This design was run with a modified .lib file in place of the original IHP SG13G2 PDK's. Gate delays, capacitances and power were changed (see the excerpt below), so these are not the results of the original IHP SG13G2. The PDK's .lef, .gds and wire RC files are unchanged.

<file path="src/rtl/uart_rx.sv">
// uart_rx: UART receiver with a two-flop input synchronizer, four selectable baud dividers and mid-bit sampling.
// Frames are 8N1; defining UART_RX_PARITY_EN switches to 8E1 and enables parity_err.
module uart_rx #(
  parameter logic [13:0] DIV9600  = 14'd10417,
  parameter logic [13:0] DIV19200 = 14'd5208,
  parameter logic [13:0] DIV38400 = 14'd2604,
  parameter logic [13:0] DIV57600 = 14'd1736
) (
  input  logic       clk,
  input  logic       rst,
  input  logic [1:0] select,
  input  logic       rx,
  output logic [7:0] rx_data,
  output logic       rx_valid,
  output logic       frame_err,
  output logic       parity_err,
  output logic       busy
);
`ifdef UART_RX_PARITY_EN
  typedef enum logic [2:0] {IDLE, START, DATA, PARITY, STOP, WAIT_IDLE} state_t;
`else
  typedef enum logic [2:0] {IDLE, START, DATA, STOP, WAIT_IDLE} state_t;
`endif
  state_t      state_q, state_d;
  logic [1:0]  sync_q;
  logic        rxs;
  logic [13:0] timer_q, timer_d, div_q, div_d, sel_div;
  logic [2:0]  bit_q, bit_d;
  logic [7:0]  shift_q, shift_d, data_q, data_d;
  logic        valid_q, valid_d, ferr_q, ferr_d;
  logic        tick;
`ifdef UART_RX_PARITY_EN
  logic        par_q, par_d, perr_q, perr_d;
  assign parity_err = perr_q;
`else
  assign parity_err = 1'b0;
`endif
  assign rxs       = sync_q[1];
  assign tick      = timer_q == 14'd0;
  assign rx_data   = data_q;
  assign rx_valid  = valid_q;
  assign frame_err = ferr_q;
  assign busy      = state_q != IDLE;
  assign sel_div   = select == 2'd0 ? DIV9600 :
                     select == 2'd1 ? DIV19200 :
                     select == 2'd2 ? DIV38400 : DIV57600;
  always_ff @(posedge clk or posedge rst)
    if (rst) sync_q <= 2'b11;
    else     sync_q <= {sync_q[0], rx};
  // The timer holds at zero when idle so it can never wrap.
  always_comb begin
    state_d = state_q;
    timer_d = tick ? timer_q : timer_q - 14'd1;
    div_d   = div_q;
    bit_d   = bit_q;
    shift_d = shift_q;
    data_d  = data_q;
    valid_d = 1'b0;
    ferr_d  = 1'b0;
`ifdef UART_RX_PARITY_EN
    par_d   = par_q;
    perr_d  = 1'b0;
`endif
    case (state_q)
      IDLE: if (!rxs) begin
        div_d   = sel_div;
        timer_d = (sel_div >> 1) - 14'd1;
        bit_d   = 3'd0;
        state_d = START;
      end
      START: if (tick) begin
        timer_d = div_q - 14'd1;
        state_d = rxs ? IDLE : DATA;
      end
      DATA: if (tick) begin
        timer_d        = div_q - 14'd1;
        shift_d[bit_q] = rxs;
        bit_d          = bit_q + 3'd1;
`ifdef UART_RX_PARITY_EN
        state_d        = bit_q == 3'd7 ? PARITY : DATA;
`else
        state_d        = bit_q == 3'd7 ? STOP : DATA;
`endif
      end
`ifdef UART_RX_PARITY_EN
      PARITY: if (tick) begin
        timer_d = div_q - 14'd1;
        par_d   = rxs;
        state_d = STOP;
      end
`endif
      STOP: if (tick) begin
        timer_d = div_q - 14'd1;
        state_d = rxs ? IDLE : WAIT_IDLE;
        ferr_d  = !rxs;
`ifdef UART_RX_PARITY_EN
        perr_d  = rxs && ^{shift_q, par_q};
        valid_d = rxs && !(^{shift_q, par_q});
`else
        valid_d = rxs;
`endif
        data_d  = valid_d ? shift_q : data_q;
      end
      WAIT_IDLE: state_d = rxs ? IDLE : WAIT_IDLE;
      default: state_d = IDLE;
    endcase
  end
  always_ff @(posedge clk or posedge rst)
    if (rst) begin
      state_q <= IDLE;
      timer_q <= '0;
      div_q   <= '0;
      bit_q   <= '0;
      shift_q <= '0;
      data_q  <= '0;
      valid_q <= 1'b0;
      ferr_q  <= 1'b0;
`ifdef UART_RX_PARITY_EN
      par_q   <= 1'b0;
      perr_q  <= 1'b0;
`endif
    end else begin
      state_q <= state_d;
      timer_q <= timer_d;
      div_q   <= div_d;
      bit_q   <= bit_d;
      shift_q <= shift_d;
      data_q  <= data_d;
      valid_q <= valid_d;
      ferr_q  <= ferr_d;
`ifdef UART_RX_PARITY_EN
      par_q   <= par_d;
      perr_q  <= perr_d;
`endif
    end
endmodule

</file>
<file path="config.mk">
export PLATFORM = ihp-sg13g2
export DESIGN_NAME = uart_rx
export DESIGN_NICKNAME = d
export VERILOG_FILES = /design/src/rtl/uart_rx.sv
export SDC_FILE = /design/constraint.sdc
export NUM_CORES = 1
export LEC_CHECK = 0
export ABC_AREA = 1
export BUFFER_PORTS_ARGS = -buffer_cell sg13g2_buf_2
export CORE_AREA = 18 18 111 114
export DETAILED_ROUTE_END_ITERATION = 10
export DIE_AREA = 0 0 129 132
export LIB_FILES = /design/modified/sg13g2_stdcell_typ_1p20V_25C.lib
export MAX_ROUTING_LAYER = Metal4
export PLACE_DENSITY = 0.77
export SLEW_MARGIN = 15
export SYNTH_ARGS = -nofsm -noshare
export SYNTH_HDL_FRONTEND = slang
export SYNTH_SLANG_ARGS = --single-unit
export TNS_END_PERCENT = 30
</file>
<file path="constraint.sdc">
create_clock -name clk -period 2.1 [get_ports clk]
set_input_delay 0.105 -clock clk [delete_from_list [all_inputs] [get_ports clk]]
set_output_delay 0.105 -clock clk [all_outputs]
set_load 0.05 [all_outputs]
</file>
<file path="ihp-sg13g2_excerpts/config.mk">
# Some lines of ihp-sg13g2/config.mk
# The design's config.mk overrides what is set with ?=.
export DONT_USE_CELLS += \
sg13g2_lgcp_1 \
sg13g2_sighold \
sg13g2_slgcp_1 \
sg13g2_dfrbp_2
export MIN_ROUTING_LAYER    ?= Metal2
export MAX_ROUTING_LAYER    ?= Metal5
</file>
<file path="ihp-sg13g2_excerpts/tech.lef">
# Some lines of ihp-sg13g2/lef/sg13g2_tech.lef
LAYER Metal2
  TYPE ROUTING ;
  DIRECTION VERTICAL ;
  PITCH 0.48 ;
  WIDTH 0.20 ;
END Metal2
LAYER Metal3
  TYPE ROUTING ;
  DIRECTION HORIZONTAL ;
  PITCH 0.42 ;
  WIDTH 0.20 ;
END Metal3
LAYER Metal4
  TYPE ROUTING ;
  DIRECTION VERTICAL ;
  PITCH 0.48 ;
  WIDTH 0.20 ;
END Metal4
LAYER Metal5
  TYPE ROUTING ;
  DIRECTION HORIZONTAL ;
  PITCH 0.42 ;
  WIDTH 0.20 ;
END Metal5
# Some lines of ihp-sg13g2/lef/sg13g2_stdcell.lef
SITE CoreSite
  CLASS CORE ;
  SIZE 0.48 BY 3.78 ;
END CoreSite
</file>
<file path="ihp-sg13g2_excerpts/setRC.tcl">
# Some lines of ihp-sg13g2/setRC.tcl
# Resistance in kohm and capacitance in pF, per um of wire. Final timing uses extracted values instead.
set_layer_rc -layer Metal2 -resistance 2.53519E-03 -capacitance 1.69121E-04
set_layer_rc -layer Metal3 -resistance 1.54329E-03 -capacitance 1.82832E-04
set_layer_rc -layer Metal4 -resistance 6.31424E-04 -capacitance 1.66454E-04
set_layer_rc -layer Metal5 -resistance 6.84051E-04 -capacitance 8.57431E-05
set_wire_rc -signal -resistance 2.07259E-03 -capacitance 1.73072E-04
set_wire_rc -clock -resistance 2.48603E-03 -capacitance 1.44812E-04
</file>
<file path="ihp-sg13g2_excerpts/modified/cells.lib">
/* modified .lib (not the original values) */
/* Excerpt of the modified library that the flow read. It holds, for a selection of cell families,
   the type with the most instances after synthesis. Some cells of the worst setup path after layout
   are included. Delay tables are given for some arcs of that path, cut to the rows and columns near
   its slews and loads. Where several tables fit an arc's edges, the slowest sets its delay; tables
   that set no delay on this path are left out. The other tables are samples, cut to their first
   index points. Everything else is left out. */
/* /design/modified/sg13g2_stdcell_typ_1p20V_25C.lib (modified) */
library (sg13g2_stdcell_typ_1p20V_25C) {
  delay_model : table_lookup;
  capacitive_load_unit (1,pf);
  leakage_power_unit : "1pW";
  time_unit : "1ns";
  voltage_unit : "1V";
  nom_voltage : 1.2;
  power_lut_template (POWER_7x7ds1) {
    variable_1 : input_transition_time;
    variable_2 : total_output_net_capacitance;
  }
  lu_table_template (TIMING_DELAY_7x7ds1) {
    variable_1 : input_net_transition;
    variable_2 : total_output_net_capacitance;
  }
  power_lut_template (passive_POWER_7x1ds1) {
    variable_1 : input_transition_time;
  }
  cell (sg13g2_a21oi_1) {
    area : 9.072;
    cell_leakage_power : 117.911;
    pin (Y) {
      direction : "output";
      function : "!((A1*A2)+B1)";
      timing () {
        related_pin : "B1";
        timing_sense : negative_unate;
        timing_type : combinational;
        when : "(A1 * !A2)";
        cell_rise (TIMING_DELAY_7x7ds1) {
          index_1 ("0.0186, 0.0966");
          index_2 ("0.001, 0.0234, 0.039");
          values ( \
            "0.049562, 0.199228, 0.300675", \
            "0.0800511, 0.238693, 0.340418" \
          );
        }
      }
      internal_power () {
        related_pin : "B1";
        rise_power (POWER_7x7ds1) {
          index_1 ("0.0186, 0.0966");
          index_2 ("0.001, 0.0234, 0.039");
          values ( \
            "0.00244731, 0.00293559, 0.00289055", \
            "0.00238244, 0.00266401, 0.00271643" \
          );
        }
      }
    }
    pin (A1) {
      direction : "input";
      capacitance : 0.00232072;
    }
    pin (A2) {
      direction : "input";
      capacitance : 0.00234811;
    }
    pin (B1) {
      direction : "input";
      capacitance : 0.00221628;
    }
  }
  cell (sg13g2_buf_1) {
    area : 7.2576;
    pin (X) {
      direction : "output";
      function : "A";
      timing () {
        related_pin : "A";
        timing_sense : positive_unate;
        timing_type : combinational;
        cell_fall (TIMING_DELAY_7x7ds1) {
          index_1 ("0.0966, 0.174, 0.3294");
          index_2 ("0.001, 0.0234");
          values ( \
            "0.108561, 0.180513", \
            "0.133885, 0.207599", \
            "0.168561, 0.247128" \
          );
        }
      }
    }
    pin (A) {
      direction : "input";
      capacitance : 0.00158437;
    }
  }
  cell (sg13g2_buf_8) {
    area : 23.5872;
    cell_leakage_power : 1045.96;
    pin (X) {
      direction : "output";
      function : "A";
    }
    pin (A) {
      direction : "input";
      capacitance : 0.00599605;
    }
  }
  cell (sg13g2_dfrbpq_1) {
    area : 48.9888;
    cell_leakage_power : 510.516;
    pin (Q) {
      direction : "output";
      function : "IQ";
      timing () {
        related_pin : "CLK";
        timing_sense : non_unate;
        timing_type : rising_edge;
        cell_fall (TIMING_DELAY_7x7ds1) {
          index_1 ("0.0186, 0.0966, 0.174");
          index_2 ("0.001, 0.0234");
          values ( \
            "0.183599, 0.24885", \
            "0.228354, 0.293755", \
            "0.258441, 0.323807" \
          );
        }
      }
    }
    pin (CLK) {
      direction : "input";
      capacitance : 0.00271429;
      internal_power () {
        rise_power (passive_POWER_7x1ds1) {
          index_1 ("0.0186, 0.0966");
          values ( \
            "0.0142504, 0.013752" \
          );
        }
      }
    }
    pin (D) {
      direction : "input";
      capacitance : 0.00139123;
    }
    pin (RESET_B) {
      direction : "input";
      capacitance : 0.00498493;
    }
    ff (IQ,IQN) {
      clear : "RESET_B'";
      clocked_on : "CLK";
      next_state : "D";
    }
  }
  cell (sg13g2_inv_1) {
    area : 5.4432;
    cell_leakage_power : 73.7137;
    pin (Y) {
      direction : "output";
      function : "!(A)";
      timing () {
        related_pin : "A";
        timing_sense : negative_unate;
        timing_type : combinational;
        cell_rise (TIMING_DELAY_7x7ds1) {
          index_1 ("0.0186, 0.0966, 0.174");
          index_2 ("0.001, 0.0234, 0.039");
          values ( \
            "0.0380447, 0.157059, 0.237053", \
            "0.0736918, 0.235651, 0.318833", \
            "0.0914997, 0.297906, 0.390788" \
          );
        }
      }
    }
    pin (A) {
      direction : "input";
      capacitance : 0.00226529;
    }
  }
  cell (sg13g2_nand2_1) {
    area : 7.2576;
    cell_leakage_power : 143.805;
    pin (Y) {
      direction : "output";
      function : "!(A*B)";
    }
    pin (A) {
      direction : "input";
      capacitance : 0.00222217;
    }
    pin (B) {
      direction : "input";
      capacitance : 0.00229315;
    }
  }
  cell (sg13g2_nand2_2) {
    area : 10.8864;
    pin (Y) {
      direction : "output";
      function : "!(A*B)";
      timing () {
        related_pin : "A";
        timing_sense : negative_unate;
        timing_type : combinational;
        cell_fall (TIMING_DELAY_7x7ds1) {
          index_1 ("0.0186, 0.0966, 0.174");
          index_2 ("0.001, 0.0468, 0.078");
          values ( \
            "0.0424713, 0.196585, 0.298327", \
            "0.0744562, 0.259924, 0.362902", \
            "0.0925029, 0.31494, 0.424235" \
          );
        }
      }
    }
    pin (A) {
      direction : "input";
      capacitance : 0.00430555;
    }
    pin (B) {
      direction : "input";
      capacitance : 0.00439911;
    }
  }
  cell (sg13g2_nor2_1) {
    area : 7.2576;
    cell_leakage_power : 155.896;
    pin (Y) {
      direction : "output";
      function : "!(A+B)";
      internal_power () {
        related_pin : "B";
        rise_power (POWER_7x7ds1) {
          index_1 ("0.0186, 0.0966");
          index_2 ("0.001, 0.0234, 0.039");
          values ( \
            "0.00225438, 0.00267604, 0.00267857", \
            "0.00217019, 0.00242041, 0.00245625" \
          );
        }
      }
    }
    pin (A) {
      direction : "input";
      capacitance : 0.00285824;
    }
    pin (B) {
      direction : "input";
      capacitance : 0.00274392;
    }
  }
  cell (sg13g2_nor2_2) {
    area : 10.8864;
    pin (Y) {
      direction : "output";
      function : "!(A+B)";
      timing () {
        related_pin : "A";
        timing_sense : negative_unate;
        timing_type : combinational;
        cell_rise (TIMING_DELAY_7x7ds1) {
          index_1 ("0.0186, 0.0966, 0.174");
          index_2 ("0.001, 0.0234");
          values ( \
            "0.043728, 0.117885", \
            "0.0696282, 0.151957", \
            "0.0827953, 0.17841" \
          );
        }
      }
    }
    pin (A) {
      direction : "input";
      capacitance : 0.00545512;
    }
    pin (B) {
      direction : "input";
      capacitance : 0.00526806;
    }
  }
  cell (sg13g2_nor2b_2) {
    area : 12.7008;
    pin (Y) {
      direction : "output";
      function : "!(A+!B_N)";
      timing () {
        related_pin : "A";
        timing_sense : negative_unate;
        timing_type : combinational;
        cell_rise (TIMING_DELAY_7x7ds1) {
          index_1 ("0.0186, 0.0966, 0.174");
          index_2 ("0.001, 0.0468, 0.078");
          values ( \
            "0.0341013, 0.185279, 0.285372", \
            "0.0569489, 0.22449, 0.324738", \
            "0.0684906, 0.261762, 0.363441" \
          );
        }
      }
    }
    pin (A) {
      direction : "input";
      capacitance : 0.00533135;
    }
    pin (B_N) {
      direction : "input";
      capacitance : 0.00251964;
    }
  }
  cell (sg13g2_o21ai_1) {
    area : 9.072;
    cell_leakage_power : 146.902;
    pin (Y) {
      direction : "output";
      function : "!((A1+A2)*B1)";
      timing () {
        related_pin : "A1";
        timing_sense : negative_unate;
        timing_type : combinational;
        cell_rise (TIMING_DELAY_7x7ds1) {
          index_1 ("0.0186, 0.0966");
          index_2 ("0.001, 0.0234");
          values ( \
            "0.118978, 0.398056", \
            "0.16972, 0.455737" \
          );
        }
      }
    }
    pin (A1) {
      direction : "input";
      capacitance : 0.00256238;
    }
    pin (A2) {
      direction : "input";
      capacitance : 0.00253886;
    }
    pin (B1) {
      direction : "input";
      capacitance : 0.00243932;
    }
  }
  cell (sg13g2_tielo) {
    area : 7.2576;
    cell_leakage_power : 94.8707;
    pin (L_LO) {
      direction : "output";
      function : "0";
    }
  }
  cell (sg13g2_xnor2_1) {
    area : 14.5152;
    cell_leakage_power : 399.272;
    pin (Y) {
      direction : "output";
      function : "!(A^B)";
      timing () {
        related_pin : "A";
        timing_sense : non_unate;
        timing_type : combinational;
        cell_rise (TIMING_DELAY_7x7ds1) {
          index_1 ("0.0186, 0.0966");
          index_2 ("0.001, 0.0234, 0.039");
          values ( \
            "0.0788743, 0.270302, 0.400703", \
            "0.11881, 0.316945, 0.447875" \
          );
        }
      }
    }
    pin (A) {
      direction : "input";
      capacitance : 0.00556557;
    }
    pin (B) {
      direction : "input";
      capacitance : 0.00503743;
    }
  }
}
</file>
# results with the modified .lib
### Cells and area after synthesis, for the excerpt's cell types

Instances and area:

| library cell | count | area (um^2) |
|---|---|---|
| dfrbpq_1 | 49 | 2400.5 |
| a21oi_1 | 47 | 426.4 |
| nor2_1 | 46 | 333.8 |
| inv_1 | 41 | 223.2 |
| nand2_1 | 38 | 275.8 |
| xnor2_1 | 12 | 174.2 |
| nor2_2 | 6 | 65.3 |
| o21ai_1 | 6 | 54.4 |
| nor2b_2 | 5 | 63.5 |
| nand2_2 | 4 | 43.5 |
| buf_8 | 2 | 47.2 |
| buf_1 | 1 | 7.3 |
| tielo | 1 | 7.3 |
| types not in the excerpt (14) | 44 | 444.5 |
| all cells | 302 | 4566.8 |

### Worst setup path after layout, arc by arc

With extracted wires. A load is pins plus wire; the timer also models wire resistance, so a delay can differ from the table's value at that load.

| launch | value |
|---|---|
| kind | reg-to-reg |
| clock arrival at the launching flip-flop | 0.2807 ns |

Arc by arc:

| library cell | arc | edges | wire delay to the input (ns) | input slew (ns) | fanout | output load (pF) | arc delay (ns) | output arrival (ns) |
|---|---|---|---|---|---|---|---|---|
| dfrbpq_1 | CLK->Q | rise->fall | 0.0000 | 0.0586 | 4 | 0.0222 | 0.2683 | 0.5490 |
| nor2_2 | A->Y | fall->rise | 0.0001 | 0.0900 | 2 | 0.0088 | 0.0957 | 0.6448 |
| nand2_2 | A->Y | rise->fall | 0.0000 | 0.0671 | 1 | 0.0056 | 0.0800 | 0.7248 |
| nor2b_2 | A->Y | fall->rise | 0.0000 | 0.0572 | 2 | 0.0088 | 0.0726 | 0.7974 |
| nand2_2 | A->Y | rise->fall | 0.0001 | 0.0652 | 3 | 0.0158 | 0.1174 | 0.9149 |
| nor3_2 | C->Y | fall->rise | 0.0002 | 0.0974 | 3 | 0.0148 | 0.1485 | 1.0636 |
| nand2_2 | A->Y | rise->fall | 0.0002 | 0.1461 | 4 | 0.0198 | 0.1717 | 1.2355 |
| buf_1 | A->X | fall->fall | 0.0002 | 0.1347 | 4 | 0.0200 | 0.1826 | 1.4182 |
| nor2_2 | B->Y | fall->rise | 0.0001 | 0.0909 | 3 | 0.0107 | 0.0944 | 1.5127 |
| buf_1 | A->X | rise->rise | 0.0002 | 0.0805 | 8 | 0.0319 | 0.2106 | 1.7235 |
| nor2_1 | B->Y | rise->fall | 0.0002 | 0.1723 | 1 | 0.0045 | 0.0774 | 1.8011 |
| a21oi_1 | B1->Y | fall->rise | 0.0000 | 0.0529 | 1 | 0.0017 | 0.0681 | 1.8692 |

| end of the path | value |
|---|---|
| arrival | 1.8692 ns |
| data required time | 2.2391 ns |
| setup slack | 0.3698 ns |

# results with the modified .lib
==> results.py <==
metrics = {
    "setup_path": {
        "r2r_cells": 11,
        "critical_path.max_fanout": 8,
        "r2r_start": "timer_q[0]",
        "critPathLaunch": "timer_q[0]",
        "critPathLaunchType": "flip-flop",
        "critPathCapture": "rx_data[1]",
        "worstPathRequired_ns": 2.24,
        "r2r_end": "rx_data[1]",
        "cp_data_arrival_time_ns": 1.87,
        "worst_setup_path_end_kind": "flip-flop",
        "crit_type": "flip-flop to flip-flop",
        "regToRegSetupSlack_ns": 0.37,
    },
    "global_route": {
        "grt.total_usage_pct": 7.91,
        "grt_pass1_vias": 1971,
        "grt_pass1_wl_um": 11000,
        "overflow": 0,
        "grt_start_max_net_pins": 9,
        "antenna_found_initial": 0,
    },
    "drt": {
        "drt_wl_total_um": 6420,
        "dr.pass1.iters": 4,
        "drc": 0,
        "viasPerCell": 5.73,
        "wl_per_cell_um": 18.6,
        "vias": 1977,
        "ant_nets": 0,
        "drtIter0Drc": 163,
    },
    "hold_path": {
        "min-delay-start": "select[0]",
        "hold_class": "input pin to flip-flop",
    },
    "pwr": {
        "vdd_ir_drop_max_uv": 4680,
        "leakage_uw": 0.408,
        "pwr_density_cell_nw_per_um2": 702,
        "total_power_uw": 3500,
    },
    "die": {
        "n_tap_cell": 0,
        "core_um2": 8750,
        "initial_utilization_pct": 52.2,
        "die_w_um": 129,
        "die_h_um": 132,
        "die_area_um2": 17000,
        "pin_count": 17,
        "rows": 25,
    },
    "yosys": {
        "syn-instance-count": 302,
        "ys.warnings.count": 1,
        "synth_area_leader_cell": "dfrbpq_1",
        "synth-seq-cells": 49,
        "syn_nets": 307,
        "synth_area_per_cell_um2": 15.1,
        "yosysUniqueCellTypes": 27,
        "synthDominantCellAreaShare_pct": 52.6,
        "yosysSeqAreaShare_pct": 52.6,
        "syn-cell-area_um2": 4570,
        "synthTopCellsByArea": "dfrbpq_1 53%, a21oi_1 9.3%, nor2_1 7.3%",
    },
    "timing": {
        "max_freq_ghz": 0.578,
        "fin_crit_sh_pct": 82.4,
        "drv_fanout": 0,
        "fin_tns_setup_ns": 0,
        "relSlewSlack_pct": 87.6,
        "fin_skew_ns": 0.00837,
        "slew_viol_final": 0,
        "hold_viol": 0,
        "max_slew.worst_pin.slew_ns": 0.310,
        "rsz0062_at_grt": "no",
        "setup_viol": 0,
        "period_needed_ns": 1.73,
    },
    "clock_tree": {
        "clock_latency_ns": 0.29,
        "cts_root_buffer": "buf_4",
        "cts.clk_slew.worst_paths_ns": 0.06,
        "ctsResizeCount": 0,
        "cts_tree": "built",
        "holdBufCountCts": 1,
        "cts_buffers": 9,
        "cts_setup_buffers": 0,
        "cts.path.max_buffers": 2,
        "cts_max_level": 3,
        "cts_sinks": 49,
    },
    "layout": {
        "antenna_cells": 0,
        "stdcell_count": 345,
        "n_fill_cell": 478,
        "final_core_util_pct": 57.0,
        "drive_gt1_share_pct": 16.2,
        "syn2layout_area_growth_pct": 9.18,
        "fin_nets": 345,
        "final_area_um2": 4990,
    },
    "placement": {
        "placed_cells": 328,
        "port-buffer-count": 15,
        "gp_congestion": 0.556,
        "hpwl_um": 4980,
        "dpl_cell_area_um2": 4740,
    },
    "flow_run": {
        "maxCapViolations": 0,
    },
    "run_status": {
        "status": "finished, final reports clean",
    },
}
## routing by layer
metal | wire, µm | share of wire, % | global-route usage [%] | vias up
Metal3 | 2940 | 46 | 9.32 | 34
Metal1 | - | - | - | 1069
Metal5 | 0 | 0 | - | -
Metal4 | 108 | 1.7 | 0 | 0
Metal2 | 3370 | 52 | 14.0 | 874
## critical path: stages, from the launching register on
cell      delay (ns)
dfrbpq_1        0.27
nor2_2          0.10
nand2_2         0.08
nor2b_2         0.07
nand2_2         0.12
nor3_2          0.15
nand2_2         0.17
buf_1           0.18
nor2_2          0.09
buf_1           0.21
nor2_1          0.08
a21oi_1         0.07
## metrics by stage
step	worst slack (ns)	hold WS (ns)
5_1_grt	0.114	0.138
3_3_place_gp	0.410	0.221
3_5_place_dp	0.341	0.228
6_report	0.370	0.146
4_1_cts	0.321	0.141
2_1_floorplan	0.151	0.179
## state kept, by name, indices dropped and copies added, names as in the netlist, 2 cells and up
register / flops
state_q: 3
shift_q: 8
bit_q: 3
sync_q: 2
timer_q: 14
rx_data: 8
div_q: 9
## cells in the final DEF, fill, tap and decap left out, drive strengths merged
| cell | count |
|---|---|
| nor4 | 1 |
| nand2b | 1 |
| xnor2 | 12 |
| nor2 | 52 |
| buf | 48 |
| nand3b | 1 |
| a21oi | 48 |
| nand3 | 4 |
| nor3 | 14 |
| a21o | 2 |
| nor2b | 13 |
| xor2 | 3 |
| o21ai | 6 |
| dfrbpq | 49 |
| tielo | 1 |
| inv | 47 |
| nand2 | 42 |
| dlygate4sd3 | 1 |
## cells in the mapped netlist (all sizes together)
library cell,instances
nor2,52
nor3,14
tielo,1
inv,47
a21oi,48
dfrbpq,49
buf,6
nand3b,1
nand2,42
nand2b,1
xnor2,12
nand3,4
xor2,3
nor2b,13
a21o,2
o21ai,6
nor4,1
## cells by family (layout without fill, tap and decap cells)
family	after synthesis	in the layout	share of synthesized area [%]
other	1	1	0.159
AOI/OAI and AO/OA	56	56	11.4
DFF	49	49	52.6
and+or+nand+nor	128	128	23.2
buffers and inverters	53	96	7.95
xor gates and xnor gates	15	15	4.77
## worst min path at each step
stage	end	slack, ns	cells after the start
after floorplan	sync_q[0]	0.18	1
after global placement	sync_q[1]	0.22	0
after detailed placement	sync_q[1]	0.23	0
after CTS	div_q[10]	0.14	3
after global routing	div_q[11]	0.14	3
final	div_q[10]	0.15	3
## power breakdown
group	switching [µW]	internal, µW	total [µW]
combinational	402	327	728
clock	195	370	565
sequential	116	2090	2200
total	712	2790	3500
## area by class of cell
class                      count  area, µm²  area share [%]
clock buffer                  16        232            4.66
inverter                      47        270            5.42
multi-input combinational    199       1800            36.0
sequential                    49       2400            48.1
tie                            1       7.26           0.146
timing repair buffer          33        279            5.60
Note: power is estimated with default switching activity, not from simulation.
